This design was run with modified .lib files in place of the original ASAP7 PDK's. Gate delays, capacitances and power were changed (see the excerpt below), so these are not the results of the original ASAP7. The PDK's .lef, .gds and wire RC files are unchanged.

File: src/rtl/fetch_top.sv
// Instruction fetch stage: issues one memory read at a time, buffers a word while
// decode is stalled, and turns branch/jump redirects into NOP bubbles for decode.
//
// state | meaning
// ------+----------------------------------------------------------------
// REQ   | read of fetch_pc outstanding; next ack delivers or buffers it
// HOLD  | word captured while decode stalled; no memory request
// DROP  | squashed read still outstanding; its data is discarded on ack
module fetch_top #(
    parameter logic [31:0] RESET_PC  = 32'h0000_0000,
    parameter logic [31:0] NOP_INSTR = 32'h0000_0000
) (
    input  logic        clk,
    input  logic        reset,
    input  logic        stall,
    input  logic        is_jump,
    input  logic [31:0] jump_addr,
    input  logic        branch,
    input  logic [31:0] branch_addr,
    output logic        mem_req,
    output logic [31:0] mem_addr,
    input  logic        mem_ack,
    input  logic [31:0] mem_data,
    output logic [31:0] pc,
    output logic [31:0] instruction,
    output logic        we
);

    typedef enum logic [1:0] {
        S_REQ  = 2'd0,
        S_HOLD = 2'd1,
        S_DROP = 2'd2
    } state_t;

    state_t      state_q, state_d;
    logic [31:0] fetch_pc_q, fetch_pc_d;
    logic [31:0] pend_q, pend_d;
    logic [31:0] hold_pc_q, hold_pc_d;
    logic [31:0] hold_instr_q, hold_instr_d;
    logic [31:0] pc_q, pc_d;
    logic [31:0] instr_q, instr_d;
    logic        we_q, we_d;

    logic        redir;
    logic [31:0] target;
    logic [31:0] fetch_pc_inc;

    // A branch from M outranks a jump from decode; a stalled decode cannot jump.
    assign redir        = branch | (is_jump & ~stall);
    assign target       = branch ? branch_addr : jump_addr;
    assign fetch_pc_inc = fetch_pc_q + 32'd4;

    always_ff @(posedge clk) begin
        if (reset) begin
            state_q      <= S_REQ;
            fetch_pc_q   <= RESET_PC;
            pend_q       <= 32'h0;
            hold_pc_q    <= 32'h0;
            hold_instr_q <= 32'h0;
            pc_q         <= RESET_PC;
            instr_q      <= NOP_INSTR;
            we_q         <= 1'b0;
        end else begin
            state_q      <= state_d;
            fetch_pc_q   <= fetch_pc_d;
            pend_q       <= pend_d;
            hold_pc_q    <= hold_pc_d;
            hold_instr_q <= hold_instr_d;
            pc_q         <= pc_d;
            instr_q      <= instr_d;
            we_q         <= we_d;
        end
    end

    always_comb begin
        state_d = state_q;
        case (state_q)
            S_REQ: begin
                if (redir)
                    state_d = mem_ack ? S_REQ : S_DROP;
                else if (mem_ack && stall)
                    state_d = S_HOLD;
            end
            S_HOLD: begin
                if (redir || !stall)
                    state_d = S_REQ;
            end
            S_DROP: begin
                if (mem_ack)
                    state_d = S_REQ;
            end
            default: state_d = S_REQ;
        endcase
    end

    always_comb begin
        fetch_pc_d   = fetch_pc_q;
        pend_d       = pend_q;
        hold_pc_d    = hold_pc_q;
        hold_instr_d = hold_instr_q;
        pc_d         = pc_q;
        instr_d      = instr_q;
        we_d         = 1'b0;

        if (redir && !stall) begin
            pc_d    = target;
            instr_d = NOP_INSTR;
            we_d    = 1'b1;
        end

        case (state_q)
            S_REQ: begin
                if (redir) begin
                    // mem_addr must not move mid-request, so park the target.
                    if (mem_ack)
                        fetch_pc_d = target;
                    else
                        pend_d = target;
                end else if (mem_ack) begin
                    if (!stall) begin
                        pc_d       = fetch_pc_q;
                        instr_d    = mem_data;
                        we_d       = 1'b1;
                        fetch_pc_d = fetch_pc_inc;
                    end else begin
                        hold_pc_d    = fetch_pc_q;
                        hold_instr_d = mem_data;
                    end
                end
            end
            S_HOLD: begin
                if (redir) begin
                    fetch_pc_d = target;
                end else if (!stall) begin
                    pc_d       = hold_pc_q;
                    instr_d    = hold_instr_q;
                    we_d       = 1'b1;
                    fetch_pc_d = fetch_pc_inc;
                end
            end
            S_DROP: begin
                if (mem_ack)
                    fetch_pc_d = redir ? target : pend_q;
                else if (redir)
                    pend_d = target;
            end
            default: ;
        endcase
    end

    always_comb begin
        mem_req     = (state_q != S_HOLD);
        mem_addr    = fetch_pc_q;
        pc          = pc_q;
        instruction = instr_q;
        we          = we_q;
    end

endmodule

File: config.mk
export PLATFORM = asap7
export DESIGN_NAME = fetch_top
export DESIGN_NICKNAME = d
export VERILOG_FILES = /design/src/rtl/fetch_top.sv
export SDC_FILE = /design/constraint.sdc
export NUM_CORES = 1
export LEC_CHECK = 0
export BUFFER_PORTS_ARGS = -buffer_cell BUFx2_ASAP7_75t_R
export CAP_MARGIN = 20
export CORE_UTILIZATION = 45
export CORNER = TC
export DETAILED_ROUTE_END_ITERATION = 6
export PLACE_DENSITY = 0.67
export REMOVE_ABC_BUFFERS = 1
export SLEW_MARGIN = 20
export SYNTH_ARGS = -nofsm -noshare
export SYNTH_HDL_FRONTEND = slang
export SYNTH_SLANG_ARGS = --single-unit
export TC_NLDM_LIB_FILES = /design/modified/asap7sc7p5t_AO_RVT_TT_nldm_211120.lib /design/modified/asap7sc7p5t_INVBUF_RVT_TT_nldm_220122.lib /design/modified/asap7sc7p5t_OA_RVT_TT_nldm_211120.lib /design/modified/asap7sc7p5t_SIMPLE_RVT_TT_nldm_211120.lib /design/modified/asap7sc7p5t_SEQ_RVT_TT_nldm_220123.lib
File: constraint.sdc
# times in ps, capacitances in fF
create_clock -name clk -period 640 [get_ports clk]
set_input_delay 128 -clock clk [delete_from_list [all_inputs] [get_ports clk]]
set_output_delay 128 -clock clk [all_outputs]
set_load 5 [all_outputs]
File: asap7_excerpts/config.mk
# From asap7/config.mk (excerpt)
# The design's config.mk overrides what is set with ?=.
export DONT_USE_CELLS          = *x1p*_ASAP7* *xp*_ASAP7*
export DONT_USE_CELLS          += SDF* ICG*
export IO_PLACER_H             ?= M4
export IO_PLACER_V             ?= M5
export PLACE_DENSITY ?= 0.60
export MIN_ROUTING_LAYER       ?= M2
export MIN_CLK_ROUTING_LAYER   ?= M4
export MAX_ROUTING_LAYER       ?= M7
File: asap7_excerpts/tech.lef
# From asap7/lef/asap7_tech_1x_201209.lef (excerpt)
LAYER M2
  TYPE ROUTING ;
  DIRECTION HORIZONTAL ;
  WIDTH 0.018 ;
  PITCH 0.045 0.036 ;
END M2
LAYER M3
  TYPE ROUTING ;
  DIRECTION VERTICAL ;
  PITCH 0.036 ;
  WIDTH 0.018 ;
END M3
LAYER M4
  TYPE ROUTING ;
  DIRECTION HORIZONTAL ;
  PITCH 0.048 ;
  WIDTH 0.024 ;
END M4
LAYER M5
  TYPE ROUTING ;
  DIRECTION VERTICAL ;
  PITCH 0.048 ;
  WIDTH 0.024 ;
END M5
LAYER M6
  TYPE ROUTING ;
  DIRECTION HORIZONTAL ;
  PITCH 0.064 ;
  WIDTH 0.032 ;
END M6
LAYER M7
  TYPE ROUTING ;
  DIRECTION VERTICAL ;
  PITCH 0.064 ;
  WIDTH 0.032 ;
  TYPE ROUTING ;
  DIRECTION VERTICAL ;
END M7
# From asap7/lef/asap7sc7p5t_28_R_1x_220121a.lef (excerpt)
SITE asap7sc7p5t
  CLASS CORE ;
  SIZE 0.054 BY 0.270 ;
END asap7sc7p5t
File: asap7_excerpts/setRC.tcl
# From asap7/setRC.tcl (excerpt)
# Resistance in kohm and capacitance in fF, per um of wire. Final timing uses extracted values instead.
set_layer_rc -layer M2 -resistance 4.62311E-02 -capacitance 1.84542E-01
set_layer_rc -layer M3 -resistance 3.63251E-02 -capacitance 1.53955E-01
set_layer_rc -layer M4 -resistance 2.03083E-02 -capacitance 1.89434E-01
set_layer_rc -layer M5 -resistance 1.93005E-02 -capacitance 1.71593E-01
set_layer_rc -layer M6 -resistance 1.18619E-02 -capacitance 1.76146E-01
set_layer_rc -layer M7 -resistance 1.25311E-02 -capacitance 1.47030E-01
set_wire_rc -signal -resistance 3.23151E-02 -capacitance 1.73323E-01
set_wire_rc -clock -resistance 5.13971E-02 -capacitance 1.44549E-01
File: asap7_excerpts/modified/cells.lib
/* Modified .lib (not the original ASAP7 values) */
/* An excerpt, not the whole library; the values are the modified ones that the flow read. Cells:
   for some kinds of gate, the type with the most total area after synthesis (run 1). Some cells of
   the worst setup path after layout (run 1) are included. Some of that path's arcs have their delay
   table, with only the index points near the path's slews and loads. Of an arc's conditions, only
   those that set its delay on the path are kept. Further tables are examples, with their first few
   index points only. Units and nominal conditions, the same in each file, are given once.
   Everything else is left out. */
/* /design/modified/asap7sc7p5t_AO_RVT_TT_nldm_211120.lib (modified) */
library (asap7sc7p5t_AO_RVT_TT_nldm_211120) {
  delay_model : table_lookup;
  capacitive_load_unit (1,ff);
  leakage_power_unit : "1pW";
  time_unit : "1ps";
  voltage_unit : "1V";
  nom_voltage : 0.7;
  lu_table_template (delay_template_7x7_x1) {
    variable_1 : input_net_transition;
    variable_2 : total_output_net_capacitance;
  }
  cell (AO21x1_ASAP7_75t_R) {
    area : 0.08748;
    leakage_power () {
      value : 163.8;
    }
    pin (Y) {
      direction : output;
      function : "(A1 * A2) + (B)";
      timing () {
        related_pin : "A1";
        timing_sense : positive_unate;
        timing_type : combinational;
        cell_rise (delay_template_7x7_x1) {
          index_1 ("5, 10");
          index_2 ("0.72, 1.44, 2.88");
          values ( \
            "14.9774, 17.917, 23.2587", \
            "15.9726, 18.9108, 24.2476" \
          );
        }
      }
    }
    pin (A1) {
      direction : input;
      capacitance : 0.417019;
      rise_capacitance : 0.417019;
      fall_capacitance : 0.410609;
    }
    pin (A2) {
      direction : input;
      capacitance : 0.427515;
      rise_capacitance : 0.427515;
      fall_capacitance : 0.427207;
    }
    pin (B) {
      direction : input;
      capacitance : 0.428053;
      rise_capacitance : 0.423382;
      fall_capacitance : 0.428053;
    }
  }
}
/* /design/modified/asap7sc7p5t_INVBUF_RVT_TT_nldm_220122.lib (modified) */
library (asap7sc7p5t_INVBUF_RVT_TT_nldm_211120) {
  lu_table_template (delay_template_7x7_x1) {
    variable_1 : input_net_transition;
    variable_2 : total_output_net_capacitance;
  }
  power_lut_template (power_template_7x7_x1) {
    variable_1 : input_transition_time;
    variable_2 : total_output_net_capacitance;
  }
  cell (BUFx2_ASAP7_75t_R) {
    area : 0.0729;
    leakage_power () {
      value : 283.766;
    }
    pin (Y) {
      direction : output;
      function : "A";
      timing () {
        related_pin : "A";
        timing_sense : positive_unate;
        timing_type : combinational;
        cell_rise (delay_template_7x7_x1) {
          index_1 ("5, 10, 20");
          index_2 ("1.44, 2.88, 5.76");
          values ( \
            "20.3955, 24.3887, 31.5844", \
            "22.5365, 26.4457, 33.7733", \
            "26.4272, 30.3628, 37.5268" \
          );
        }
      }
      internal_power () {
        related_pin : "A";
        rise_power (power_template_7x7_x1) {
          index_1 ("5, 10");
          index_2 ("1.44, 2.88, 5.76");
          values ( \
            "0.112965, 0.118368, 0.123246", \
            "0.110596, 0.11555, 0.121074" \
          );
        }
      }
    }
    pin (A) {
      direction : input;
      capacitance : 0.523593;
      rise_capacitance : 0.523593;
      fall_capacitance : 0.523545;
    }
  }
  cell (INVx1_ASAP7_75t_R) {
    area : 0.04374;
    leakage_power () {
      value : 87.9931;
    }
    pin (Y) {
      direction : output;
      function : "!A";
      timing () {
        related_pin : "A";
        timing_sense : negative_unate;
        timing_type : combinational;
        cell_rise (delay_template_7x7_x1) {
          index_1 ("80, 160");
          index_2 ("2.88, 5.76, 11.52");
          values ( \
            "40.2903, 56.4924, 81.0713", \
            "55.1834, 77.7616, 110.344" \
          );
        }
      }
    }
    pin (A) {
      direction : input;
      capacitance : 0.502142;
      rise_capacitance : 0.502142;
      fall_capacitance : 0.501914;
    }
  }
}
/* /design/modified/asap7sc7p5t_OA_RVT_TT_nldm_211120.lib (modified) */
library (asap7sc7p5t_OA_RVT_TT_nldm_211120) {
  lu_table_template (delay_template_7x7_x1) {
    variable_1 : input_net_transition;
    variable_2 : total_output_net_capacitance;
  }
  power_lut_template (power_template_7x7_x1) {
    variable_1 : input_transition_time;
    variable_2 : total_output_net_capacitance;
  }
  cell (OA211x2_ASAP7_75t_R) {
    area : 0.11664;
    leakage_power () {
      value : 185.382;
    }
    pin (Y) {
      direction : output;
      function : "(A1 * B * C) + (A2 * B * C)";
      internal_power () {
        related_pin : "C";
        when : "(!A1 * A2 * B)";
        rise_power (power_template_7x7_x1) {
          index_1 ("5, 10, 20");
          index_2 ("1.44, 2.88, 5.76");
          values ( \
            "0.167855, 0.173368, 0.180413", \
            "0.166097, 0.171735, 0.179263", \
            "0.164845, 0.17005, 0.177126" \
          );
        }
      }
    }
    pin (A1) {
      direction : input;
      capacitance : 0.395355;
      rise_capacitance : 0.39133;
      fall_capacitance : 0.395355;
    }
    pin (A2) {
      direction : input;
      capacitance : 0.418695;
      rise_capacitance : 0.418487;
      fall_capacitance : 0.418695;
    }
    pin (B) {
      direction : input;
      capacitance : 0.318988;
      rise_capacitance : 0.318988;
      fall_capacitance : 0.313915;
    }
    pin (C) {
      direction : input;
      capacitance : 0.327608;
      rise_capacitance : 0.327608;
      fall_capacitance : 0.320643;
    }
  }
  cell (OA222x2_ASAP7_75t_R) {
    area : 0.17496;
    pin (Y) {
      direction : output;
      function : "(A1 * B1 * C1) + (A1 * B1 * C2) + (A1 * B2 * C1) + (A1 * B2 * C2) + (A2 * B1 * C1) + (A2 * B1 * C2) + (A2 * B2 * C1) + (A2 * B2 * C2)";
      timing () {
        related_pin : "A2";
        timing_sense : positive_unate;
        timing_type : combinational;
        when : "(!A1 * !B1 * B2 * !C1 * C2)";
        cell_rise (delay_template_7x7_x1) {
          index_1 ("80, 160, 320");
          index_2 ("1.44, 2.88");
          values ( \
            "76.155, 82.6194", \
            "96.4136, 103.08", \
            "122.808, 130.237" \
          );
        }
      }
    }
    pin (A1) {
      direction : input;
      capacitance : 0.477148;
      rise_capacitance : 0.477052;
      fall_capacitance : 0.477148;
    }
    pin (A2) {
      direction : input;
      capacitance : 0.441798;
      rise_capacitance : 0.436285;
      fall_capacitance : 0.441798;
    }
    pin (B1) {
      direction : input;
      capacitance : 0.441124;
      rise_capacitance : 0.441124;
      fall_capacitance : 0.435901;
    }
    pin (B2) {
      direction : input;
      capacitance : 0.404119;
      rise_capacitance : 0.403368;
      fall_capacitance : 0.404119;
    }
    pin (C1) {
      direction : input;
      capacitance : 0.44427;
      rise_capacitance : 0.44427;
      fall_capacitance : 0.438395;
    }
    pin (C2) {
      direction : input;
      capacitance : 0.417301;
      rise_capacitance : 0.417301;
      fall_capacitance : 0.416999;
    }
  }
}
/* /design/modified/asap7sc7p5t_SIMPLE_RVT_TT_nldm_211120.lib (modified) */
library (asap7sc7p5t_SIMPLE_RVT_TT_nldm_211120) {
  lu_table_template (delay_template_7x7_x1) {
    variable_1 : input_net_transition;
    variable_2 : total_output_net_capacitance;
  }
  cell (AND2x2_ASAP7_75t_R) {
    area : 0.08748;
    leakage_power () {
      value : 164.765;
    }
    pin (Y) {
      direction : output;
      function : "(A * B)";
      timing () {
        related_pin : "A";
        timing_sense : positive_unate;
        timing_type : combinational;
        cell_rise (delay_template_7x7_x1) {
          index_1 ("5, 10, 20");
          index_2 ("1.44, 2.88");
          values ( \
            "21.78, 25.7962", \
            "23.1376, 27.1417", \
            "25.7251, 29.7224" \
          );
        }
      }
    }
    pin (A) {
      direction : input;
      capacitance : 0.439827;
      rise_capacitance : 0.439827;
      fall_capacitance : 0.427794;
    }
    pin (B) {
      direction : input;
      capacitance : 0.478953;
      rise_capacitance : 0.478683;
      fall_capacitance : 0.478953;
    }
  }
  cell (NAND2x1_ASAP7_75t_R) {
    area : 0.08748;
    leakage_power () {
      value : 147.802;
    }
    pin (Y) {
      direction : output;
      function : "(!A) + (!B)";
      timing () {
        related_pin : "A";
        timing_sense : negative_unate;
        timing_type : combinational;
        cell_rise (delay_template_7x7_x1) {
          index_1 ("5, 10");
          index_2 ("0.72, 1.44");
          values ( \
            "14.0091, 18.0108", \
            "16.3249, 20.4579" \
          );
        }
      }
    }
    pin (A) {
      direction : input;
      capacitance : 1.03969;
      rise_capacitance : 1.03969;
      fall_capacitance : 1.00167;
    }
    pin (B) {
      direction : input;
      capacitance : 1.03985;
      rise_capacitance : 1.03829;
      fall_capacitance : 1.03985;
    }
  }
  cell (NOR2x1_ASAP7_75t_R) {
    area : 0.08748;
    leakage_power () {
      value : 155.099;
    }
    pin (Y) {
      direction : output;
      function : "(!A * !B)";
      timing () {
        related_pin : "B";
        timing_sense : negative_unate;
        timing_type : combinational;
        cell_fall (delay_template_7x7_x1) {
          index_1 ("20, 40, 80");
          index_2 ("0.72, 1.44");
          values ( \
            "11.4485, 14.5374", \
            "14.9727, 19.1829", \
            "19.7846, 25.4413" \
          );
        }
      }
    }
    pin (A) {
      direction : input;
      capacitance : 0.911238;
      rise_capacitance : 0.877006;
      fall_capacitance : 0.911238;
    }
    pin (B) {
      direction : input;
      capacitance : 0.925634;
      rise_capacitance : 0.925634;
      fall_capacitance : 0.923386;
    }
  }
  cell (OR2x2_ASAP7_75t_R) {
    area : 0.08748;
    pin (Y) {
      direction : output;
      function : "(A) + (B)";
      timing () {
        related_pin : "B";
        timing_sense : positive_unate;
        timing_type : combinational;
        cell_rise (delay_template_7x7_x1) {
          index_1 ("40, 80");
          index_2 ("23.04, 46.08");
          values ( \
            "86.2775, 140.61", \
            "95.6584, 150.029" \
          );
        }
      }
    }
    pin (A) {
      direction : input;
      capacitance : 0.521919;
      rise_capacitance : 0.510322;
      fall_capacitance : 0.521919;
    }
    pin (B) {
      direction : input;
      capacitance : 0.536387;
      rise_capacitance : 0.536387;
      fall_capacitance : 0.535146;
    }
  }
  cell (OR3x1_ASAP7_75t_R) {
    area : 0.08748;
    leakage_power () {
      value : 151.143;
    }
    pin (Y) {
      direction : output;
      function : "(A) + (B) + (C)";
      timing () {
        related_pin : "B";
        timing_sense : positive_unate;
        timing_type : combinational;
        cell_rise (delay_template_7x7_x1) {
          index_1 ("80, 160");
          index_2 ("5.76, 11.52");
          values ( \
            "58.0778, 85.3522", \
            "66.7732, 93.9556" \
          );
        }
      }
    }
    pin (A) {
      direction : input;
      capacitance : 0.609254;
      rise_capacitance : 0.609254;
      fall_capacitance : 0.607094;
    }
    pin (B) {
      direction : input;
      capacitance : 0.569654;
      rise_capacitance : 0.557995;
      fall_capacitance : 0.569654;
    }
    pin (C) {
      direction : input;
      capacitance : 0.569948;
      rise_capacitance : 0.557202;
      fall_capacitance : 0.569948;
    }
  }
  cell (XNOR2x2_ASAP7_75t_R) {
    area : 0.16038;
    leakage_power () {
      value : 428.132;
    }
    pin (Y) {
      direction : output;
      function : "(A * B) + (!A * !B)";
      timing () {
        related_pin : "A";
        timing_sense : positive_unate;
        timing_type : combinational;
        when : "B";
        cell_rise (delay_template_7x7_x1) {
          index_1 ("5, 10, 20");
          index_2 ("1.44, 2.88");
          values ( \
            "21.6738, 25.3315", \
            "22.8165, 26.4738", \
            "25.0416, 28.6868" \
          );
        }
      }
    }
    pin (A) {
      direction : input;
      capacitance : 0.914296;
      rise_capacitance : 0.910289;
      fall_capacitance : 0.914296;
    }
    pin (B) {
      direction : input;
      capacitance : 0.883927;
      rise_capacitance : 0.883927;
      fall_capacitance : 0.785624;
    }
  }
}
/* /design/modified/asap7sc7p5t_SEQ_RVT_TT_nldm_220123.lib (modified) */
library (asap7sc7p5t_SEQ_RVT_TT_nldm_220123) {
  lu_table_template (delay_template_7x7) {
    variable_1 : input_net_transition;
    variable_2 : total_output_net_capacitance;
  }
  power_lut_template (passive_power_template_7x1) {
    variable_1 : input_transition_time;
  }
  cell (DFFHQNx1_ASAP7_75t_R) {
    area : 0.2916;
    leakage_power () {
      value : 383.661;
    }
    pin (QN) {
      direction : output;
      function : "IQN";
      timing () {
        related_pin : "CLK";
        timing_sense : non_unate;
        timing_type : rising_edge;
        cell_fall (delay_template_7x7) {
          index_1 ("20, 40");
          index_2 ("5.76, 11.52");
          values ( \
            "121.451, 154.258", \
            "130.402, 163.234" \
          );
        }
      }
    }
    pin (CLK) {
      direction : input;
      capacitance : 0.479483;
      rise_capacitance : 0.479212;
      fall_capacitance : 0.479483;
      internal_power () {
        when : "(!D * !QN)";
        fall_power (passive_power_template_7x1) {
          index_1 ("5, 10, 20");
          values ( \
            "0.430378, 0.427804, 0.423379" \
          );
        }
      }
    }
    pin (D) {
      direction : input;
      capacitance : 0.56441;
      rise_capacitance : 0.56441;
      fall_capacitance : 0.561263;
    }
    ff (IQN,IQNN) {
      clocked_on : "CLK";
      next_state : "!D";
    }
  }
}
Results with the modified .lib:
Cells and area after synthesis (run 1), for the excerpt's cell types
Cells by type: DFFHQNx1 (number 195, area 56.862 um^2); BUFx2 (number 196, area 14.288 um^2); OA211x2 (number 113, area 13.180 um^2); NAND2x1 (number 122, area 10.673 um^2); OA222x2 (number 56, area 9.798 um^2); INVx1 (number 151, area 6.605 um^2); AO21x1 (number 69, area 6.036 um^2); NOR2x1 (number 66, area 5.774 um^2); OR3x1 (number 46, area 4.024 um^2); AND2x2 (number 45, area 3.937 um^2); OR2x2 (number 23, area 2.012 um^2); XNOR2x2 (number 1, area 0.160 um^2); other types (22) (number 203, area 24.830 um^2); all cells (number 1286, area 158.178 um^2).

Worst setup path after layout (run 1), arc by arc
With extracted wires. A load is pins plus wire; the timer also models wire resistance, so a delay can differ from the table's value at that load.

Path kind: register to register. Launch clock arrival: 103.9 ps.

Arc by arc: DFFHQNx1 (timing arc CLK -> QN, transitions rise -> fall, wire delay to the input 0.0 ps, input transition 21.6 ps, fanout 12, load 9.03 fF, arc delay 140.5 ps, output arrival 244.5 ps); INVx1 (timing arc A -> Y, transitions fall -> rise, wire delay to the input 0.5 ps, input transition 123.1 ps, fanout 7, load 5.47 fF, arc delay 65.6 ps, output arrival 310.5 ps); OR3x1 (timing arc B -> Y, transitions rise -> rise, wire delay to the input 0.9 ps, input transition 80.4 ps, fanout 8, load 5.78 fF, arc delay 57.6 ps, output arrival 369.0 ps); OR2x2 (timing arc B -> Y, transitions rise -> rise, wire delay to the input 0.6 ps, input transition 67.2 ps, fanout 56, load 40.40 fF, arc delay 128.6 ps, output arrival 498.3 ps); OA222x2 (timing arc A2 -> Y, transitions rise -> rise, wire delay to the input 9.3 ps, input transition 233.3 ps, fanout 1, load 1.34 fF, arc delay 108.0 ps, output arrival 615.6 ps); NOR2x1 (timing arc B -> Y, transitions rise -> fall, wire delay to the input 0.1 ps, input transition 28.2 ps, fanout 1, load 0.78 fF, arc delay 13.1 ps, output arrival 628.9 ps).

Arrival: 628.9 ps. Data required time: 731.4 ps. Slack: 102.4 ps.

Results with the modified .lib:
==> flow_summary.json, run 1 <==
{
  "status": "finished, final reports clean",
  "grt_pass1_vias": 10670,
  "dp_hpwl_microns": 2496,
  "cts_root_buffer": "BUFx4",
  "synth_area_per_cell_sq_um": 0.1230,
  "synth_warnings": 1,
  "fin_tns_setup_ps": 0,
  "cp-startpoint": "state_q[1]$_SDFFE_PP0P_",
  "rrSetupSlack_ps": 102,
  "cts-buffers-inserted": 17,
  "setup.worst_path.end_class": "flop",
  "post-cts-setup-buffer-count": 0,
  "ys.flop_type": "DFFHQNx1",
  "required_ps": 731,
  "worstMarginPinSlew_ps": 234.0,
  "hp-class": "in -> reg",
  "p_leak_nw": 230.2,
  "grt_overflow": 0,
  "p_seq_share_pct": 44.3,
  "clockBufferDepth": 2,
  "postRouteAntennaNets": 0,
  "nets": 1415,
  "core_sq_um": 348.1,
  "period_share_pct": 83.99,
  "path_class": "reg -> reg",
  "whs_path_depth": 4,
  "multi_input_area_sq_um": 79.34,
  "p_sw_share_pct": 38.01,
  "reg2reg_depth": 5,
  "syn-instance-count": 1286,
  "area_growth_pct": 6.766,
  "hold_buffers": 0,
  "fin_crit_ps": 537.6,
  "grtUsageTotal_pct": 10.55,
  "io_buffers": 199,
  "routabilityCongestion": 0.5623,
  "cts_resized": 0,
  "internal_power_uw": 433.2,
  "die_area_sq_um": 430.5,
  "n_antenna_cell": 0,
  "ys_async_sr_fraction_pct": 0,
  "synthDistinctLibCells": 34,
  "clock_sinks": 195,
  "die_y_microns": 20.75,
  "drv_cap": 0,
  "clock_skew_ps": 8.588,
  "grt_pass1_wl_microns": 5795,
  "min_to": "instruction[23]$_SDFF_PP0_",
  "cp.arrival_ps": 629,
  "maxSlewHeadroom_pct": 26.87,
  "rsz0062_at_grt": "false",
  "switchingPower_uw": 265.7,
  "slew_violations": 0,
  "clk_pin_slew_worst_paths_ps": 27,
  "cts_tree": "done",
  "drive_above_1_share_pct": 40.68,
  "ir_worst_vdd_v": 0.001465,
  "htreeDepth": 4,
  "fp-row-count": 69,
  "dr_total_vias": 11790,
  "power_frac_comb_pct": 22.7,
  "synth_area_sq_um": 158.2,
  "insertion_delay_ps": 107,
  "start_util_pct": 45.44,
  "ys_seq_area_share_pct": 35.95,
  "final_util_pct": 48.52,
  "r2r-end": "pc[16]$_SDFF_PP0_",
  "ios": 200,
  "min_from": "mem_data[23]",
  "cp_max_fo": 56,
  "power.density_mw_per_mm2": 4140,
  "r2r_start": "state_q[1]$_SDFFE_PP0P_",
  "worst_setup_path_start_kind": "flop",
  "grt_max_degree": 87,
  "routed_wl_microns": 3819,
  "drtIter0Drc": 322,
  "fillerInstances": 1840,
  "ys_seq_elements": 195,
  "finalHoldViolations": 0,
  "regArea_sq_um": 56.86,
  "finalSetupViolCount": 0,
  "pwr-share-clk_pct": 33.0,
  "die_w_microns": 20.75,
  "drcViolationCount": 0,
  "first_pass_iters": 4,
  "fmax_mhz": 1860,
  "post_drt_wl_per_cell_microns": 2.610,
  "p_total_uw": 699.1,
  "via_per_inst": 8.060
}
[cells in the mapped netlist (2+ instances only)]
cell type    n  area, sq um
AO22x1       2       0.2624
OAI22x1      6       0.8748
BUFx3       10       0.8748
OA31x2       2       0.4374
BUFx2      196        14.29
NOR3x1       2       0.3208
AND3x1      22        1.925
INVx1      151        6.605
OR4x1       15        1.531
OAI21x1      5       0.5832
AOI21x1     42        4.899
OR5x1        3       0.3499
OA21x2      42        4.287
AND4x1       2       0.2041
AO21x1      69        6.036
AOI221x1    12        2.449
OA222x2     56        9.798
AOI211x1     3       0.5249
AND2x2      45        3.937
NOR2x1      66        5.774
OR2x2       23        2.012
AO32x1       9        1.050
AND5x1       2       0.2333
OA211x2    113        13.18
OR3x1       46        4.024
DFFHQNx1   195        56.86
NAND2x1    122        10.67
AO221x1     13        1.895
AO31x2       7        1.633
[state kept, by name, indices dropped and copies added, names as in the netlist]
register	count
mem_addr	32
hold_pc_q	32
pend_q	32
pc	32
we	1
instruction	32
hold_instr_q	32
state_q	2
[worst max path at each step]
stage          depth (start not counted)                           end  slack [ps]
3_3_place_gp                           6             pc[10]$_SDFF_PP0_         101
4_1_cts                                5             pc[16]$_SDFF_PP0_         113
3_5_place_dp                           6             pc[16]$_SDFF_PP0_          92
6_report                               5             pc[16]$_SDFF_PP0_         102
5_1_grt                                5             pc[16]$_SDFF_PP0_          84
2_1_floorplan                          4  hold_instr_q[0]$_SDFFE_PP0P_        -328
[layout by cell type (no fill, tap or decap), drive strengths merged, types with 13 or more instances in the layout]
master  instances
OA222          56
AO21           69
AND2           45
DFFHQN        195
NAND2         122
AO221          13
OR3            46
BUF           232
NOR2           66
INV           162
AND3           22
OA21           42
OA211         113
OR4            15
OR2            23
AOI21          42
[kinds of logic after synthesis]
group,Yosys count,synth area share (%)
compound gates,383,30.47
buf+inv,359,13.89
simple gates,348,19.59
flops,195,35.95
xor+xnor,1,0.1014
[power by group through the flow]
stage          clock network (mW)  logic, mW  registers [mW]
6_report                    0.231      0.159           0.310
5_1_grt                     0.243      0.167           0.311
4_1_cts                     0.232      0.159           0.310
3_5_place_dp                    0      0.158           0.321
3_3_place_gp                    0      0.156           0.321
2_1_floorplan                   0      0.119           0.318
[area by class of cell]
class                   count  area share, %
well taps                 138          2.383
multi-input cells         732          46.98
inverters                 152          3.963
flip-flops and latches    195          33.67
clock inverters            14          1.476
repair buffers            215          9.531
clock buffers              17          1.994
[worst max-delay path, cell delays in order (launching register included)]
cell	delay, ps
DFFHQNx1	141
INVx1	66
OR3x1	58
OR2x2	129
OA222x2	108
NOR2x1	13
[per-layer routing]
layer	GRT usage, %	wire length (microns)	part of all wire (%)
M5	1.796	73	1.9
M6	0	0	0
M3	20.60	1782	47
M4	2.959	422	11
M2	26.00	1540	40
M7	0	0	0
[metrics by stage]
step | area [sq um] | setup slack, ps | instances | hold slack, ps
2_1_floorplan | 142.9 | -328.0 | 1079 | 84.31
3_3_place_gp | 163.0 | 100.9 | 1432 | 94.81
3_5_place_dp | 163.0 | 92.05 | 1432 | 93.54
4_1_cts | 168.9 | 112.5 | 1463 | 53.92
5_1_grt | 168.9 | 84.38 | 1463 | 52.83
6_report | 168.9 | 102.4 | 1463 | 53.51
(Power assumes the default switching activity.)
==> run 2, diff against run 1 <==
ABC_AREA = 1   (was default)
PLACE_DENSITY = 0.69   (was 0.67)
clock period = 438 ps   (was 640 ps; I/O delays follow)
Results with the modified .lib:
==> run 2 against run 1 <==
  * Core utilization grew 3.1 points
  * Global-route usage shrank 0.54 points
  * First-iteration DRC count shrank 41%
  * Worst hold slack lost 47 ps
  * Combinational power grew 55%
==> flow_summary.json, run 2 <==
{
  "fin_tns_setup_ps": 0,
  "grt_overflow": 0,
  "dr_wl_m4_microns": 360,
  "finalSetupViolCount": 0,
  "required_ps": 350,
  "start_util_pct": 45.54,
  "insertion_delay_ps": 108,
  "setup.worst_path.end_class": "output port",
  "rsz0062_at_grt": "false",
  "ys_async_sr_fraction_pct": 0,
  "period_share_pct": 93.44,
  "cts_tree": "done",
  "drtIter0Drc": 191,
  "post-cts-setup-buffer-count": 0,
  "grt_pass1_vias": 11470,
  "r2r_start": "state_q[1]$_SDFFE_PP0P_",
  "post_drt_wl_per_cell_microns": 2.077,
  "via_per_inst": 6.813,
  "routabilityCongestion": 0.5837,
  "clockBufferDepth": 2,
  "clock_skew_ps": 9.908,
  "htreeDepth": 4,
  "reg2reg_depth": 9,
  "area_growth_pct": 13.36,
  "routed_wl_microns": 3744,
  "nets": 1751,
  "core_sq_um": 370.6,
  "io_buffers": 199,
  "fp-row-count": 71,
  "cts_resized": 0,
  "ir_worst_vdd_v": 0.002509,
  "ys_seq_area_share_pct": 33.69,
  "synth_area_per_cell_sq_um": 0.1158,
  "yosys.area.top_type_share_pct": 33.69,
  "syn-instance-count": 1458,
  "p_total_mw": 1.020,
  "final_cell_mix": "INVx1, BUFx2, AOI21x1",
  "netlist_top_cells_count": "INVx1, AOI21x1, DFFHQNx1, NOR2x1, OA21x2",
  "r2r-end": "instruction[13]$_SDFF_PP0_",
  "status": "finished, final reports clean",
  "fmax_mhz": 2443,
  "ys_seq_elements": 195,
  "ios": 200,
  "worstMarginPinSlew_ps": 198.8,
  "clock_sinks": 195,
  "n_antenna_cell": 0,
  "synthMostInstantiatedCell": "INVx1",
  "first_pass_iters": 4,
  "clk_pin_slew_worst_paths_ps": 23,
  "synth_area_sq_um": 168.8,
  "power.density_mw_per_mm2": 5330,
  "wl_m2_microns": 1499,
  "cts_root_buffer": "BUFx4",
  "grt_pass1_wl_microns": 5901,
  "ys.flop_type": "DFFHQNx1",
  "cp_max_fo": 5,
  "dr_total_vias": 12280,
  "critPathCapture": "mem_addr[24]",
  "slew_violations": 0,
  "grtUsageTotal_pct": 10.01,
  "rrSetupSlack_ps": 55,
  "drcViolationCount": 0,
  "synthDistinctLibCells": 30,
  "cts-buffers-inserted": 17,
  "path_class": "reg -> out",
  "drive_above_1_share_pct": 30.58,
  "grt_max_degree": 64,
  "fillerInstances": 1942,
  "dp_hpwl_microns": 2754,
  "finalHoldViolations": 0,
  "p_leak_nw": 263.4,
  "hp-class": "in -> reg",
  "maxSlewHeadroom_pct": 37.87,
  "worst_setup_path_start_kind": "flop",
  "die_y_microns": 21.37,
  "layout_commonest_cell": "INVx1",
  "synth_top_area_cell": "DFFHQNx1",
  "postRouteAntennaNets": 0,
  "cp-startpoint": "mem_addr[24]$_SDFFE_PP0P_",
  "synth_warnings": 1,
  "drv_cap": 0,
  "cp.arrival_ps": 322,
  "die_w_microns": 21.37,
  "synthTopCellsByArea": "DFFHQNx1, AOI21x1, INVx1",
  "die_area_sq_um": 456.5,
  "fin_crit_ps": 409.3,
  "wl_m3_microns": 1785
}
## run 2: cell types whose count changed after synthesis, moves of 42 or more
cell	previous run	this run
OA21x2	42	108
AOI21x1	42	197
OR3x1	46	4
OA222x2	56	0
INVx1	151	331
NAND2x1	122	62
OA211x2	113	0
NOR2x1	66	137
BUFx2	196	62
AOI22x1	0	93
## run 2: repair_timing
item,4_1_cts,5_1_grt
hold buffers,29,1
endpoints found under the hold margin,39,1
endpoints found under the setup margin,0,0
## run 2: worst min path at each step
stage | cells past startpoint | endpoint | from | slack [ps]
finish | 4 | hold_instr_q[30]$_SDFFE_PP0P_ | mem_data[30] | 7
global route | 4 | hold_instr_q[30]$_SDFFE_PP0P_ | mem_data[30] | 0.5
CTS | 3 | hold_instr_q[4]$_SDFFE_PP0P_ | mem_data[4] | 1
detailed placement | 1 | hold_pc_q[12]$_SDFFE_PP0P_ | hold_pc_q[12]$_SDFFE_PP0P_ | 73
global placement | 1 | hold_instr_q[30]$_SDFFE_PP0P_ | hold_instr_q[30]$_SDFFE_PP0P_ | 73
floorplan | 1 | hold_instr_q[18]$_SDFFE_PP0P_ | hold_instr_q[18]$_SDFFE_PP0P_ | 71
## run 2: logic make-up after synthesis
group	after synthesis	share of synthesized area [%]
AO/OA/AOI/OAI	517	35.71
XOR/XNOR	5	0.4751
buffers and inverters	429	13.42
flip-flops	195	33.69
AND/OR/NAND/NOR	312	16.70
## run 2: routing by layer
layer	up-vias	GRT usage, %	share of wire, %
M1	4998	-	-
M2	6574	22.82	40
M3	599	20.25	48
M4	112	3.479	9.6
M5	0	2.051	2.7
M6	0	0	0
M7	-	0	0
## run 2: area by class of cell
type	count	area (sq um)	area share [%]
Multi-Input combinational cell	834	89.27	46.66
Sequential cell	195	56.86	29.72
Timing Repair Buffer	263	20.35	10.64
Inverter	338	14.97	7.827
Tap cell	142	4.141	2.164
Clock buffer	17	3.368	1.760
Clock inverter	14	2.347	1.227
## run 2: power by group
group | total (mW) | leakage (nW) | switching (mW) | internal, mW
Sequential | 0.445 | 72.6 | 0.0191 | 0.426
Clock | 0.329 | 13.8 | 0.214 | 0.115
Combinational | 0.246 | 177 | 0.164 | 0.0810
## run 2: critical path, stage by stage (launching register included)
cell	delay, ps
DFFHQNx1	120
INVx1	48
BUFx2	47
## run 2: stage by stage
step	utilization, %	cell area, sq um	hold slack [ps]	setup WS (ps)	instances
2_1_floorplan	-	161.1	71.17	-130.5	1367
3_3_place_gp	49.49	183.4	72.68	41.94	1742
5_1_grt	51.62	191.3	0.5280	13.16	1803
3_5_place_dp	49.49	183.4	73.12	36.43	1742
4_1_cts	51.61	191.2	1.271	26.72	1802
6_report	51.62	191.3	7.003	28.74	1803
